==> src/rtl/i2s_frame_capture.sv <==
// I2S receiver that oversamples bck/ws/d0, deserializes MSB-first left/right words
// and buffers completed pairs in a show-ahead FIFO behind a valid/ready handshake.
module i2s_frame_capture #(
   parameter int WIDTH   = 24,
   parameter int DEPTH   = 4,
   parameter int TIMEOUT = 255
) (
   input  logic             clk,
   input  logic             resetb,
   input  logic             i2s_bck,
   input  logic             i2s_ws,
   input  logic             i2s_d0,
   output logic [WIDTH-1:0] sample_left,
   output logic [WIDTH-1:0] sample_right,
   output logic             sample_valid,
   input  logic             sample_ready,
   output logic             locked,
   output logic             short_word,
   output logic             overflow,
   input  logic             clear_flags
);

   localparam int CW = $clog2(WIDTH + 1);
   localparam int AW = $clog2(DEPTH);
   localparam int PW = 2 * WIDTH;
   localparam logic [CW-1:0] WIDTH_C = CW'(WIDTH);
   localparam logic [CW-1:0] CNT_ONE = CW'(1'b1);
   localparam logic [7:0]    TMO_C   = 8'(TIMEOUT);
   localparam logic [7:0]    TMO_M1  = 8'(TIMEOUT - 1);
   localparam logic [AW:0]   DEPTH_C = (AW + 1)'(DEPTH);
   localparam logic [AW:0]   OCC_ONE = (AW + 1)'(1'b1);
   localparam logic [AW-1:0] PTR_ONE = AW'(1'b1);

   typedef enum logic {ST_SYNC = 1'b0, ST_CAPTURE = 1'b1} state_t;

   logic             bck_q, bck_qq, ws_q, d0_q;
   state_t           state_q, state_d;
   logic             ws_prev_q, ws_prev_d;
   logic             chan_q, chan_d;
   logic [CW-1:0]    bitcnt_q, bitcnt_d;
   logic [WIDTH-1:0] shift_q, shift_d;
   logic [WIDTH-1:0] left_hold_q, left_hold_d;
   logic             left_valid_q, left_valid_d;
   logic [7:0]       wd_q, wd_d;
   logic             push_q, push_d;
   logic [PW-1:0]    push_data_q, push_data_d;
   logic             locked_q, locked_d;
   logic             short_q, short_d;
   logic             ovf_q, ovf_d;
   logic [PW-1:0]    mem_q [DEPTH];
   logic [AW-1:0]    wr_ptr_q, wr_ptr_d, rd_ptr_q, rd_ptr_d;
   logic [AW:0]      occ_q, occ_d;

   logic             rise_s, timeout_s, short_set_s;
   logic [WIDTH-1:0] word_shift_s, word_final_s;
   logic [CW-1:0]    word_cnt_s;
   logic             full_s, pop_s, wr_en_s, ovf_set_s;

   assign rise_s    = bck_q & ~bck_qq;
   assign timeout_s = ~rise_s & (wd_q >= TMO_M1);

   // Word contents as they would be after this rise: one more bit unless already full width
   always_comb begin
      word_shift_s = shift_q;
      word_cnt_s   = bitcnt_q;
      if (bitcnt_q < WIDTH_C) begin
         word_shift_s = {shift_q[WIDTH-2:0], d0_q};
         word_cnt_s   = bitcnt_q + CNT_ONE;
      end else begin
         word_shift_s = shift_q;
         word_cnt_s   = bitcnt_q;
      end
      word_final_s = word_shift_s << (WIDTH_C - word_cnt_s);
   end

   // Alignment FSM, deserializer and watchdog next-state
   always_comb begin
      state_d      = state_q;
      ws_prev_d    = ws_prev_q;
      chan_d       = chan_q;
      bitcnt_d     = bitcnt_q;
      shift_d      = shift_q;
      left_hold_d  = left_hold_q;
      left_valid_d = left_valid_q;
      push_d       = 1'b0;
      push_data_d  = push_data_q;
      locked_d     = locked_q;
      short_set_s  = 1'b0;
      wd_d         = wd_q;

      if (rise_s) begin
         wd_d = 8'd0;
      end else if (wd_q != TMO_C) begin
         wd_d = wd_q + 8'd1;
      end else begin
         wd_d = wd_q;
      end

      if (timeout_s) begin
         // bit clock lost: drop the partial word and any unpaired left sample
         state_d      = ST_SYNC;
         bitcnt_d     = {CW{1'b0}};
         shift_d      = {WIDTH{1'b0}};
         left_valid_d = 1'b0;
         locked_d     = 1'b0;
      end else if (rise_s) begin
         ws_prev_d = ws_q;
         case (state_q)
            ST_SYNC: begin
               if (ws_q != ws_prev_q) begin
                  state_d  = ST_CAPTURE;
                  chan_d   = ws_q;
                  bitcnt_d = {CW{1'b0}};
                  shift_d  = {WIDTH{1'b0}};
               end else begin
                  state_d = ST_SYNC;
               end
            end
            ST_CAPTURE: begin
               if (ws_q == ws_prev_q) begin
                  shift_d  = word_shift_s;
                  bitcnt_d = word_cnt_s;
               end else begin
                  if (word_cnt_s != WIDTH_C) begin
                     short_set_s = 1'b1;
                  end else begin
                     short_set_s = 1'b0;
                  end
                  if (chan_q == 1'b0) begin
                     left_hold_d  = word_final_s;
                     left_valid_d = 1'b1;
                  end else if (left_valid_q) begin
                     push_d       = 1'b1;
                     push_data_d  = {left_hold_q, word_final_s};
                     left_valid_d = 1'b0;
                     locked_d     = 1'b1;
                  end else begin
                     left_valid_d = 1'b0;
                  end
                  chan_d   = ~chan_q;
                  bitcnt_d = {CW{1'b0}};
                  shift_d  = {WIDTH{1'b0}};
               end
            end
            default: begin
               state_d = ST_SYNC;
            end
         endcase
      end else begin
         state_d = state_q;
      end
   end

   assign full_s       = (occ_q == DEPTH_C);
   assign sample_valid = (occ_q != {(AW + 1){1'b0}});
   assign pop_s        = sample_valid & sample_ready;
   assign wr_en_s      = push_q & (~full_s | pop_s);
   assign ovf_set_s    = push_q & full_s & ~pop_s;

   // FIFO pointers, occupancy and sticky flags next-state
   always_comb begin
      wr_ptr_d = wr_ptr_q;
      rd_ptr_d = rd_ptr_q;
      occ_d    = occ_q;
      if (wr_en_s) begin
         wr_ptr_d = wr_ptr_q + PTR_ONE;
      end else begin
         wr_ptr_d = wr_ptr_q;
      end
      if (pop_s) begin
         rd_ptr_d = rd_ptr_q + PTR_ONE;
      end else begin
         rd_ptr_d = rd_ptr_q;
      end
      case ({wr_en_s, pop_s})
         2'b10:   occ_d = occ_q + OCC_ONE;
         2'b01:   occ_d = occ_q - OCC_ONE;
         default: occ_d = occ_q;
      endcase
      if (short_set_s) begin
         short_d = 1'b1;
      end else if (clear_flags) begin
         short_d = 1'b0;
      end else begin
         short_d = short_q;
      end
      if (ovf_set_s) begin
         ovf_d = 1'b1;
      end else if (clear_flags) begin
         ovf_d = 1'b0;
      end else begin
         ovf_d = ovf_q;
      end
   end

   // State registers with synchronous active-low reset
   always_ff @(posedge clk) begin
      if (!resetb) begin
         bck_q        <= 1'b0;
         bck_qq       <= 1'b0;
         ws_q         <= 1'b0;
         d0_q         <= 1'b0;
         state_q      <= ST_SYNC;
         ws_prev_q    <= 1'b0;
         chan_q       <= 1'b0;
         bitcnt_q     <= {CW{1'b0}};
         shift_q      <= {WIDTH{1'b0}};
         left_hold_q  <= {WIDTH{1'b0}};
         left_valid_q <= 1'b0;
         wd_q         <= 8'd0;
         push_q       <= 1'b0;
         push_data_q  <= {PW{1'b0}};
         locked_q     <= 1'b0;
         short_q      <= 1'b0;
         ovf_q        <= 1'b0;
         wr_ptr_q     <= {AW{1'b0}};
         rd_ptr_q     <= {AW{1'b0}};
         occ_q        <= {(AW + 1){1'b0}};
      end else begin
         bck_q        <= i2s_bck;
         bck_qq       <= bck_q;
         ws_q         <= i2s_ws;
         d0_q         <= i2s_d0;
         state_q      <= state_d;
         ws_prev_q    <= ws_prev_d;
         chan_q       <= chan_d;
         bitcnt_q     <= bitcnt_d;
         shift_q      <= shift_d;
         left_hold_q  <= left_hold_d;
         left_valid_q <= left_valid_d;
         wd_q         <= wd_d;
         push_q       <= push_d;
         push_data_q  <= push_data_d;
         locked_q     <= locked_d;
         short_q      <= short_d;
         ovf_q        <= ovf_d;
         wr_ptr_q     <= wr_ptr_d;
         rd_ptr_q     <= rd_ptr_d;
         occ_q        <= occ_d;
      end
   end

   // FIFO storage; entries beyond occupancy are never observed, so no reset
   always_ff @(posedge clk) begin
      if (wr_en_s) begin
         mem_q[wr_ptr_q] <= push_data_q;
      end
   end

   assign sample_left  = sample_valid ? mem_q[rd_ptr_q][PW-1:WIDTH] : {WIDTH{1'b0}};
   assign sample_right = sample_valid ? mem_q[rd_ptr_q][WIDTH-1:0]  : {WIDTH{1'b0}};
   assign locked       = locked_q;
   assign short_word   = short_q;
   assign overflow     = ovf_q;

endmodule

==> config.mk <==
export PLATFORM = ihp-sg13g2
export DESIGN_NAME = i2s_frame_capture
export DESIGN_NICKNAME = d
export VERILOG_FILES = /design/src/rtl/i2s_frame_capture.sv
export SDC_FILE = /design/constraint.sdc
export NUM_CORES = 1
export LEC_CHECK = 0
export BUFFER_PORTS_ARGS = -buffer_cell sg13g2_buf_4
export CAP_MARGIN = 5
export CORE_ASPECT_RATIO = 0.7
export CORE_MARGIN = 17
export CORE_UTILIZATION = 64
export CTS_CLUSTER_SIZE = 8
export DETAILED_ROUTE_END_ITERATION = 8
export PLACE_DENSITY = 0.94
export SYNTH_ARGS = -nofsm -noshare
export SYNTH_HDL_FRONTEND = slang
export SYNTH_SLANG_ARGS = --single-unit
==> constraint.sdc <==
create_clock -name clk -period 3.4 [get_ports clk]
set_input_delay 1.02 -clock clk [delete_from_list [all_inputs] [get_ports clk]]
set_output_delay 1.02 -clock clk [all_outputs]
set_load 0.01 [all_outputs]
### Yosys cells after proc, flatten, opt, wreduce, memory -nomap -nowiden

Memory sizes are Yosys's and may differ from the RTL's. A register that Yosys moved wholly into a read port is not among the register bits.
Index checks and enable logic that the tools add are counted.

| operators by class | value |
|---|---|
| div/mod/pow operators | 0 |
| reduce and logical (&&, ||, !) cells | 14 |
| shift operators | 1 |
| multiply operators | 0 |
| mux-type cells | 30 |
| bitwise operators | 16 |
| eq/ne operators | 9 |
| order comparisons | 2 |
| add/sub/neg operators | 7 |

Operators by type and width:

| kind | count |
|---|---|
| 2-to-1 mux 24 bit | 5 |
| one-hot mux 24 bit (2 select lines) | 1 |
| << shifter 24 x 5 -> 24 bit | 1 |
| 2-to-1 mux 1 bit | 16 |
| 2-to-1 mux 5 bit | 3 |
| one-hot mux 5 bit (2 select lines) | 1 |
| AND reduction 5 bit | 2 |
| inverter 1 bit | 9 |
| adder 8 x 1 -> 8 bit (second input constant) | 1 |
| >= comparator 8 bit (second input constant) | 1 |
| != test 8 bit (second input constant) | 1 |
| bitwise AND 1 bit | 6 |
| one-hot mux 3 bit (2 select lines) | 1 |
| AND reduction 6 bit | 1 |
| nonzero test 2 bit | 3 |
| OR reduction 6 bit | 1 |
| adder 5 x 1 -> 5 bit (second input constant) | 1 |
| less-than comparator 5 bit (second input constant) | 1 |
| != test 5 bit (second input constant) | 1 |
| subtractor 5 bit (first input constant) | 1 |
| adder 2 x 1 -> 2 bit (second input constant) | 2 |
| 2-to-1 mux 2 bit | 2 |
| != test 2 bit (second input constant) | 2 |
| AND reduction 2 bit | 2 |
| other kinds (13) | 14 |

| word-level totals | value |
|---|---|
| memory bits (read-only) | 0 |
| bits in latches | 0 |
| memories kept | 1 |
| RAM bits | 192 |
| input port bits | 7 |
| register bits | 128 |
| word-level logic and storage cells | 100 |

Memory list:

| name | words | width | rd ports | clocked after memory_dff | wr ports | RTL line | RTL |
|---|---|---|---|---|---|---|---|
| mem_q | 4 | 48 | 1 | 1 | 1 | 50 | `logic [PW-1:0] mem_q [DEPTH];` |

### Longest topological paths before layout

Gate-level depths: netlist of run 1.

| depth | value |
|---|---|
| depth in word-level cells | 9 |
| depth in mapped cells | 11 |
| mapped depth without buffers | 7 |

### Least setup slack after synthesis of run 1

Ideal clock, no wire load.

| path | value |
|---|---|
| path kind | input port to flip-flop |
| start point | in sample_ready |
| end point | mem mem_q[3][27] (netlist name) |
| slack | 1.291 ns |
| library setup time | 0.122 ns |
| required time | 3.278 ns |
| arrival | 1.987 ns |
| stages on the path | 8 |
| buffers on the path | 4 |
| cell sequence | buf_1 nand3b_1 nand3_1 or2_1 buf_1 buf_2 buf_2 mux2_1 |

| between the ends | value |
|---|---|
| longest elaborated chain between the ends | 5 |

Ends and longest elaborated chain:

| element | RTL line | RTL |
|---|---|---|
| start, declared | 16 | `input logic sample_ready,` |
| bitwise AND 1 bit | 156 | `assign pop_s = sample_valid & sample_ready;` |
| bitwise OR 1 bit | 157 | `assign wr_en_s = push_q & (~full_s \| pop_s);` |
| bitwise AND 1 bit | 157 |  |
| 2-to-1 mux 1 bit | 245 | `if (wr_en_s) begin` |
| 2-to-1 mux 1 bit (implied by the code) | 246 | `mem_q[wr_ptr_q] <= push_data_q;` |
| end, declared | 50 |  |

No other way between the ends.

==> results of run 1 <==
[per-stage QoR]
step	total power, W	setup WS, ps	hold slack, ps	instances
2_1_floorplan	0.00525	1290	265	1680
3_3_place_gp	0.00526	992	272	1739
3_5_place_dp	0.00527	930	275	1739
4_1_cts	0.00867	745	291	1797
5_1_grt	0.00883	672	311	1797
6_report	0.00870	782	290	1797
[critical path, cell delays in order, from the launching register on]
cell	delay, ps
dfrbpq_1	360
buf_2	220
buf_1	270
mux4_1	190
nor2b_1	130
buf_4	110
[sequential cells by signal (all words and copies together) (netlist names), 2 cells and up, named ones only]
name / flops
push_data_q: 48
occ_q: 3
bitcnt_q: 5
wr_ptr_q: 2
left_hold_q: 24
rd_ptr_q: 2
mem_q: 192
wd_q: 8
shift_q: 24
[layout make-up]
cell class,instances,area (µm²)
Clock buffer,58,2430
Fill cell,1430,9680
Inverter,27,147
Multi-Input combinational cell,884,12000
Sequential cell,322,15800
Tie cell,322,2340
Timing Repair Buffer,184,1820
[cells in the mapped netlist, drive strengths merged]
| cell type | n | share of area, % |
|---|---|---|
| and4 | 1 | 0.050 |
| xor2 | 5 | 0.25 |
| mux4 | 68 | 8.9 |
| and3 | 7 | 0.31 |
| a22oi | 32 | 1.2 |
| inv | 27 | 0.51 |
| nor3 | 15 | 0.47 |
| buf | 125 | 4.0 |
| a21o | 5 | 0.22 |
| or4 | 3 | 0.15 |
| o21ai | 76 | 2.4 |
| nor2b | 56 | 1.8 |
| a21oi | 92 | 2.9 |
| xnor2 | 4 | 0.20 |
| nand2b | 11 | 0.34 |
| nand4 | 3 | 0.11 |
| nand2 | 121 | 3.0 |
| tiehi | 1 | 0.025 |
| nor2 | 80 | 2.0 |
| nand3 | 23 | 0.72 |
| and2 | 34 | 1.1 |
| or2 | 7 | 0.22 |
| nor4 | 2 | 0.15 |
| or3 | 2 | 0.087 |
| nand3b | 5 | 0.22 |
| a221oi | 6 | 0.30 |
| dfrbpq | 322 | 54 |
| mux2 | 226 | 14 |
[logic make-up after synthesis]
group | after synthesis | share of synthesized area, %
AO/OA/AOI/OAI | 211 | 6.98
XOR/XNOR | 9 | 0.450
buffers and inverters | 152 | 4.47
flip-flops | 322 | 54.3
multiplexers | 294 | 23.0
other | 1 | 0.0250
AND/OR/NAND/NOR | 370 | 10.7
[final timing paths]
kind	start	endpoint	cells after the start
setup / recovery	register	sample_right[12]	5
hold / removal	bck_q	bck_qq	1
setup reg to reg	bitcnt_q[3]	left_hold_q[16]	8
hold reg to reg	bck_q	bck_qq	1
[power by group]
part,internal (W),switching (W)
clock,0.00228,0.00119
combinational,0.0000165,0.0000833
sequential,0.00514,0.00000448
[routing by layer]
layer,vias to the layer above,routed length [µm]
Metal5,-,94
Metal4,16,4690
Metal3,732,26200
Metal2,5823,31200
Metal1,5677,-
==> results.py, run 1 <==
metrics = {
    "status": {
        "status": "completed",
    },
    "clock_tree": {
        "cts.sinks": 322,
        "cts_tree": "done",
        "cts_resized": 0,
        "cts_max_level": 3,
        "clock_path_buffers": 3,
        "hold_buffers": 0,
        "clk_latency_ps": 330,
        "cts_root_buf": "buf_8",
        "clk_pin_slew_ps": 30,
        "cts_inserted_buffers": 50,
        "postCtsSetupBuffers": 0,
    },
    "floorplan": {
        "rows": 46,
        "n_tap_cell": 0,
        "start_util_pct": 65.8,
        "dieArea_um2": 61300,
        "io_pins": 59,
        "die-width_um": 289,
        "fp.dieH_um": 212,
        "core_area_um2": 44200,
    },
    "route": {
        "drc": 0,
        "wl_per_cell_um": 34.6,
        "drtIter0Drc": 1161,
        "antenna_left": 0,
        "vias_per_cell": 6.82,
        "dr.pass1.iters": 5,
        "vias": 12248,
        "wl_um": 62200,
    },
    "place": {
        "place_congestion": 0.514,
        "port_buffers": 58,
        "place_hpwl_um": 41400,
        "placed_cell_area_um2": 32000,
    },
    "worst_setup_path": {
        "setup.worst_path.class": "register to output pin",
        "crit_fanout": 7,
        "start_kind": "register",
        "required_ps": 2380,
        "rrSetupSlack_ps": 1080,
        "endpoint_kind": "output pin",
        "cp_data_arrival_time_ps": 1600,
    },
    "cells_and_area": {
        "layout-drive-gt1-share_pct": 7.57,
        "final_cell_mix": "322 x dfrbpq_1, 322 x tiehi, 226 x mux2_1",
        "syn2layout_area_growth_pct": 18.7,
        "fin_area_um2": 34500,
        "post-route-util_pct": 78.1,
        "diodes": 0,
        "fin_nets": 1798,
    },
    "global_routing": {
        "grt_use_metal3_pct": 19.5,
        "busiest_layer": "Metal2",
        "grt_pass1_wl_um": 94500,
        "grtUsageTotal_pct": 13.1,
        "grt.overflow.total": 0,
        "grt_util_metal4_pct": 1.09,
        "grt_max_degree": 9,
        "grt_pass1_vias": 12452,
        "antenna_found_initial": 0,
        "gr-usage-metal2_pct": 33.5,
    },
    "timing": {
        "fin_crit_sh_pct": 77.0,
        "clock.fmax_ghz": 0.382,
        "fin_tns_setup_ps": 0,
        "slew_violations": 0,
        "setup_viol": 0,
        "max_slew_margin_pct": 75.2,
        "fanout_violations": 0,
        "finClkSkew_ps": 12.2,
        "period_minus_slack_ps": 2620,
        "worst_slew_pin_slew_ps": 622,
        "rsz0062_at_grt": "false",
        "hold_viol": 0,
    },
    "yosys": {
        "ys_seq_elements": 322,
        "ys_seq_area_share_pct": 54.3,
        "synthDistinctLibCells": 36,
        "syn_area_per_cell_um2": 21.4,
        "yosysWarnings": 1,
        "netlist_instances": 1359,
        "netlist_area_um2": 29000,
    },
    "power": {
        "powerDensity_nw_per_um2": 252,
        "p_leak_nw": 885,
        "ir_drop_uv": 4180,
    },
    "worst_hold_path": {
        "min_path_type": "register to register",
    },
    "flow_run": {
        "drv_cap": 0,
    },
}
No activity file was read; power rests on OpenSTA's default activity.
==> inputs of run 2 (changes only) <==
--- a/config.mk
+++ b/config.mk
@@ -9,10 +9,10 @@
 export CAP_MARGIN = 5
 export CORE_ASPECT_RATIO = 0.7
 export CORE_MARGIN = 17
-export CORE_UTILIZATION = 64
+export CORE_UTILIZATION = 61
 export CTS_CLUSTER_SIZE = 8
 export DETAILED_ROUTE_END_ITERATION = 8
-export PLACE_DENSITY = 0.94
+export PLACE_DENSITY = 0.9
 export SYNTH_ARGS = -nofsm -noshare
 export SYNTH_HDL_FRONTEND = slang
 export SYNTH_SLANG_ARGS = --single-unit
==> constraint.sdc (replaced) <==
create_clock -name clk -period 2.7 [get_ports clk]
set_input_delay 0.81 -clock clk [delete_from_list [all_inputs] [get_ports clk]]
set_output_delay 0.81 -clock clk [all_outputs]
set_load 0.01 [all_outputs]
==> run 2 against run 1 <==
  * Clock power increased by 24%
  * Final cell count is 0.22% higher
  * Hold slack improved by 15 ps
  * Design area up 0.25%
  * Register-to-register slack lost 590 ps
  * Power increased by 25%
  * Sequential share of layout area down 0.12 points
  * Largest power group unchanged
  * Clock skew decreased by 0.80 ps
  * Highest routed layer unchanged
  * Critical path depth decreased by 1
  * Worst setup slack got worse by 480 ps
  * Sequential power is 26% higher
  * Sequential cell count did not move
==> results.py, run 2 (same netlist as run 1, synthesis figures left out) <==
metrics = {
    "worst_hold_path": {
        "hold_end": "left_hold_q[15]",
        "worstHoldStart": "left_hold_q[15]",
        "min_path_type": "register to register",
        "hold_depth": 2,
    },
    "floorplan": {
        "start_util_pct": 62.8,
        "rows": 47,
        "dieArea_um2": 63800,
        "die-width_um": 295,
        "n_tap_cell": 0,
        "core_area_um2": 46200,
        "fp.dieH_um": 217,
        "io_pins": 59,
    },
    "global_routing": {
        "antenna_found_initial": 0,
        "grt_max_degree": 9,
        "grt_pass1_vias": 11837,
        "grt.overflow.total": 0,
        "grt_pass1_wl_um": 84500,
        "grtUsageTotal_pct": 11.0,
    },
    "cells_and_area": {
        "reg.largest.list": "mem_q (192), push_data_q (48)",
        "fin_nets": 1802,
        "final_cell_mix": "322 x dfrbpq_1, 322 x tiehi, 226 x mux2_1",
        "regMostFlops": "mem_q",
        "syn2layout_area_growth_pct": 19.0,
        "largest_reg_flops": 192,
        "final_cells": 1801,
        "diodes": 0,
        "layout-drive-gt1-share_pct": 8.27,
    },
    "power": {
        "ir_drop_uv": 5490,
        "seq_power_share_pct": 59.6,
        "powerDensity_nw_per_um2": 315,
        "intPower_w": 0.00936,
        "swShare_pct": 13.9,
        "p_leak_nw": 993,
        "power.net_switching_w": 0.00152,
        "p_comb_share_pct": 1.1,
        "pwr-share-clk_pct": 39.3,
    },
    "clock_tree": {
        "clk_pin_slew_ps": 30,
        "cts_max_level": 3,
        "hold_buffers": 0,
        "cts_tree": "done",
        "cts.sinks": 322,
        "cts_resized": 0,
        "clk_latency_ps": 320,
        "cts_inserted_buffers": 50,
        "cts_root_buf": "buf_8",
        "clock_path_buffers": 3,
        "postCtsSetupBuffers": 0,
    },
    "route": {
        "vias_per_cell": 6.23,
        "drtIter0Drc": 626,
        "wl_per_cell_um": 30.3,
        "dr.pass1.iters": 4,
        "vias": 11227,
        "drc": 0,
        "wl_um": 54500,
        "antenna_left": 0,
    },
    "timing": {
        "fin_crit_sh_pct": 88.7,
        "finClkSkew_ps": 11.4,
        "fanout_violations": 0,
        "period_minus_slack_ps": 2400,
        "setup_viol": 0,
        "rsz0062_at_grt": "false",
        "fin_tns_setup_ps": 0,
        "worst_slew_pin_slew_ps": 496,
        "clock.fmax_ghz": 0.417,
        "hold_viol": 0,
        "max_slew_margin_pct": 80.2,
        "slew_violations": 0,
    },
    "worst_setup_path": {
        "worstRegToRegCells": 9,
        "cp_data_arrival_time_ps": 1590,
        "cp_num_buf_inv": 2,
        "endpoint_kind": "output pin",
        "setup.worst_path.class": "register to output pin",
        "reg2reg_from": "bitcnt_q[0]",
        "worstPathCellList": "buf_1 -> mux4_1 -> nor2b_1 -> buf_4",
        "rrSetupSlack_ps": 490,
        "slowest_delay_ps": 390,
        "reg2reg_to": "left_hold_q[16]",
        "crit_fanout": 7,
        "cp_slowest_cell": "dfrbpq_1",
        "start_kind": "register",
        "cp_top_family": "buffers and inverters",
        "required_ps": 1890,
    },
    "status": {
        "status": "completed",
    },
    "place": {
        "port_buffers": 58,
        "place_hpwl_um": 39900,
        "dp_cells": 1743,
        "place_congestion": 0.512,
    },
    "flow_run": {
        "drv_cap": 0,
    },
}
run 2: per-layer routing:
| layer | GRT usage, % | wire (µm) | vias to the layer above |
|---|---|---|---|
| Metal5 | 0 | 6 | - |
| Metal4 | 0.369 | 1990 | 2 |
| Metal3 | 18.0 | 24200 | 355 |
| Metal2 | 26.5 | 28300 | 5199 |
| Metal1 | - | - | 5671 |
run 2: power groups by stage:
stage                     Clock, W  Sequential [W]  Combinational, W
after CTS                  0.00429         0.00648          0.000102
final                      0.00428         0.00648          0.000118
after detailed placement         0         0.00653          0.000101
after floorplan                  0         0.00653         0.0000845
after global routing       0.00445         0.00647          0.000133
after global placement           0         0.00653         0.0000982
run 2: metrics by stage:
step | utilization, % | area (µm²) | setup slack (ps) | power, W | hold slack, ps
after floorplan | - | 31400 | 801 | 0.00661 | 265
after CTS | 74.8 | 34600 | 278 | 0.0109 | 294
final | 74.8 | 34600 | 304 | 0.0109 | 305
after detailed placement | 69.5 | 32100 | 435 | 0.00663 | 285
after global routing | 74.8 | 34600 | 162 | 0.0111 | 323
after global placement | 69.5 | 32100 | 488 | 0.00663 | 273
run 2: final cells by class:
class	instances	area [µm²]
clock buffer	58	2430
multi-input combinational	884	12000
tie	322	2340
timing repair buffer	188	1910
inverter	27	147
fill	1712	11700
sequential	322	15800
run 2: worst register-to-register path: stages (launching register included):
cell	delay, ps
dfrbpq_1	260
nand3b_1	250
xnor2_1	140
buf_1	250
buf_1	290
mux4_1	340
o21ai_1	110
a21oi_1	60
a22oi_1	230
a21oi_1	140
run 2: worst max-delay path by stage:
stage	startpoint	cells after the start	slack, ps	endpoint
2_1_floorplan	sample_ready	8	800	mem_q[3][27]
4_1_cts	occ_q[0]	6	280	sample_right[22]
3_3_place_gp	sample_ready	7	490	mem_q[0][19]
5_1_grt	occ_q[1]	6	160	sample_right[22]
6_report	register	4	300	sample_right[22]
3_5_place_dp	sample_ready	7	430	mem_q[0][14]
==> inputs of run 3 (changes only) <==
==> constraint.sdc (replaced) <==
create_clock -name clk -period 2.7 [get_ports clk]
set_input_delay 0.405 -clock clk [delete_from_list [all_inputs] [get_ports clk]]
set_output_delay 0.405 -clock clk [all_outputs]
set_load 0.01 [all_outputs]
==> run 3 against run 2 <==
  * Non-clock buffer count increased by 1
  * Power is essentially flat
  * Clock power hardly changed
  * Worst setup slack better by 250 ps
  * Sequential cell count is the same
  * Via count decreased by 1.2%
  * Critical path type is now register to register
  * Utilization shrank 0.082 points
  * Highest routed layer unchanged
  * Routed wire length fell by 1.9%
==> results.py, run 3 (same netlist as run 1, synthesis figures left out) <==
metrics = {
    "floorplan": {
        "fp.dieH_um": 217,
        "start_util_pct": 62.8,
        "dieArea_um2": 63800,
        "die-width_um": 295,
        "n_tap_cell": 0,
        "io_pins": 59,
        "rows": 47,
        "core_area_um2": 46200,
    },
    "route": {
        "drc": 0,
        "vias": 11096,
        "antenna_left": 0,
        "dr.pass1.iters": 5,
        "wl_per_cell_um": 29.7,
        "vias_per_cell": 6.16,
        "drtIter0Drc": 775,
        "wl_um": 53500,
    },
    "cells_and_area": {
        "fillers": 1746,
        "layout-drive-gt1-share_pct": 7.88,
        "diodes": 0,
        "multiInputGateArea_um2": 12000,
        "fin_nets": 1803,
        "reg.largest.list": "mem_q (192), push_data_q (48)",
        "regMostFlops": "mem_q",
        "syn2layout_area_growth_pct": 18.9,
        "final_cell_mix": "322 x dfrbpq_1, 322 x tiehi, 226 x mux2_1",
        "register_area_um2": 15800,
        "largest_reg_flops": 192,
    },
    "clock_tree": {
        "cts_inserted_buffers": 50,
        "clk_pin_slew_ps": 30,
        "clock_path_buffers": 3,
        "cts_max_level": 3,
        "cts_resized": 0,
        "cts_root_buf": "buf_8",
        "postCtsSetupBuffers": 0,
        "cts_tree": "done",
        "hold_buffers": 0,
        "clk_latency_ps": 330,
        "cts.sinks": 322,
    },
    "global_routing": {
        "grt_max_degree": 9,
        "grtUsageTotal_pct": 10.8,
        "antenna_found_initial": 0,
        "grt.overflow.total": 0,
        "grt_pass1_wl_um": 83100,
        "grt_pass1_vias": 11680,
    },
    "timing": {
        "fin_crit_sh_pct": 79.5,
        "slew_violations": 0,
        "setup_viol": 0,
        "period_minus_slack_ps": 2150,
        "hold_viol": 0,
        "max_slew_margin_pct": 75.7,
        "finClkSkew_ps": 17.5,
        "clock.fmax_ghz": 0.466,
        "holdWs_ps": 222,
        "rsz0062_at_grt": "false",
        "worst_slew_pin_slew_ps": 608,
        "fin_tns_setup_ps": 0,
        "fanout_violations": 0,
    },
    "power": {
        "p_leak_nw": 986,
        "ir_drop_uv": 4400,
        "powerDensity_nw_per_um2": 315,
        "power_w": 0.0109,
    },
    "worst_setup_path": {
        "cp_data_arrival_time_ps": 2350,
        "cp-startpoint": "bitcnt_q[3]",
        "crit_fanout": 7,
        "endpoint_kind": "register",
        "worstRegToRegCells": 8,
        "cp_num_buf_inv": 1,
        "rrSetupSlack_ps": 550,
        "reg2reg_to": "left_hold_q[18]",
        "required_ps": 2900,
        "worstPathCellList": "nand3b_1 -> xnor2_1 -> buf_1 -> mux4_1 -> mux2_1 -> nand2b_1 -> a22oi_1 -> a21oi_1",
        "cp_slowest_cell": "xnor2_1",
        "setup.worst_path.class": "register to register",
        "reg2reg_from": "bitcnt_q[3]",
        "cp_top_family": "multiplexers",
        "start_kind": "register",
        "slowest_delay_ps": 410,
    },
    "status": {
        "status": "completed",
    },
    "worst_hold_path": {
        "hold_depth": 2,
        "worstHoldStart": "i2s_d0",
        "min_path_type": "primary input to register",
        "hold_end": "d0_q",
    },
    "place": {
        "place_congestion": 0.530,
        "port_buffers": 58,
        "place_hpwl_um": 40500,
    },
    "flow_run": {
        "drv_cap": 0,
    },
}
[run 3: changes by cell type in the layout (fill, tap and decap cells not counted), sizes merged]
cell	delta
buf	+1
[run 3: how the worst max path moves through the flow]
stage               depth (start not counted)  slack [ps]                to
finish                                      8         550   left_hold_q[18]
global route                                4         440  sample_right[19]
CTS                                         4         530   sample_left[17]
detailed placement                          8         620      mem_q[2][23]
global placement                            9         710   left_hold_q[16]
floorplan                                  11        1200   left_hold_q[20]
[run 3: stage by stage]
stage                     utilization (%)  cell area (µm²)  setup WS [ps]  std cells
after global placement               69.4            32100            710       1744
after CTS                            74.7            34500            528       1802
after detailed placement             69.4            32100            624       1744
after floorplan                         -            31400           1200       1680
after global routing                 74.7            34500            436       1802
final                                74.7            34500            553       1802
[run 3: area by class of cell]
type                    instances  share of cell area (%)
repair buffers                189                    5.41
flip-flops and latches        322                    45.7
tie cells                     322                    6.77
multi-input cells             884                    34.7
clock buffers                  58                    7.05
inverters                      27                   0.426
[run 3: power by group]
part | internal [W] | switching (W)
Sequential | 0.00647 | 0.00000544
Combinational | 0.0000204 | 0.0000931
Clock | 0.00286 | 0.00141
Total | 0.00936 | 0.00151
[run 3: metal layers]
layer | global-route usage [%] | up-vias | wire length [µm]
Metal4 | 0.211 | 23 | 1890
Metal2 | 25.3 | 5053 | 27200
Metal3 | 18.3 | 333 | 24300
Metal5 | 0 | - | 87
Metal1 | - | 5687 | -
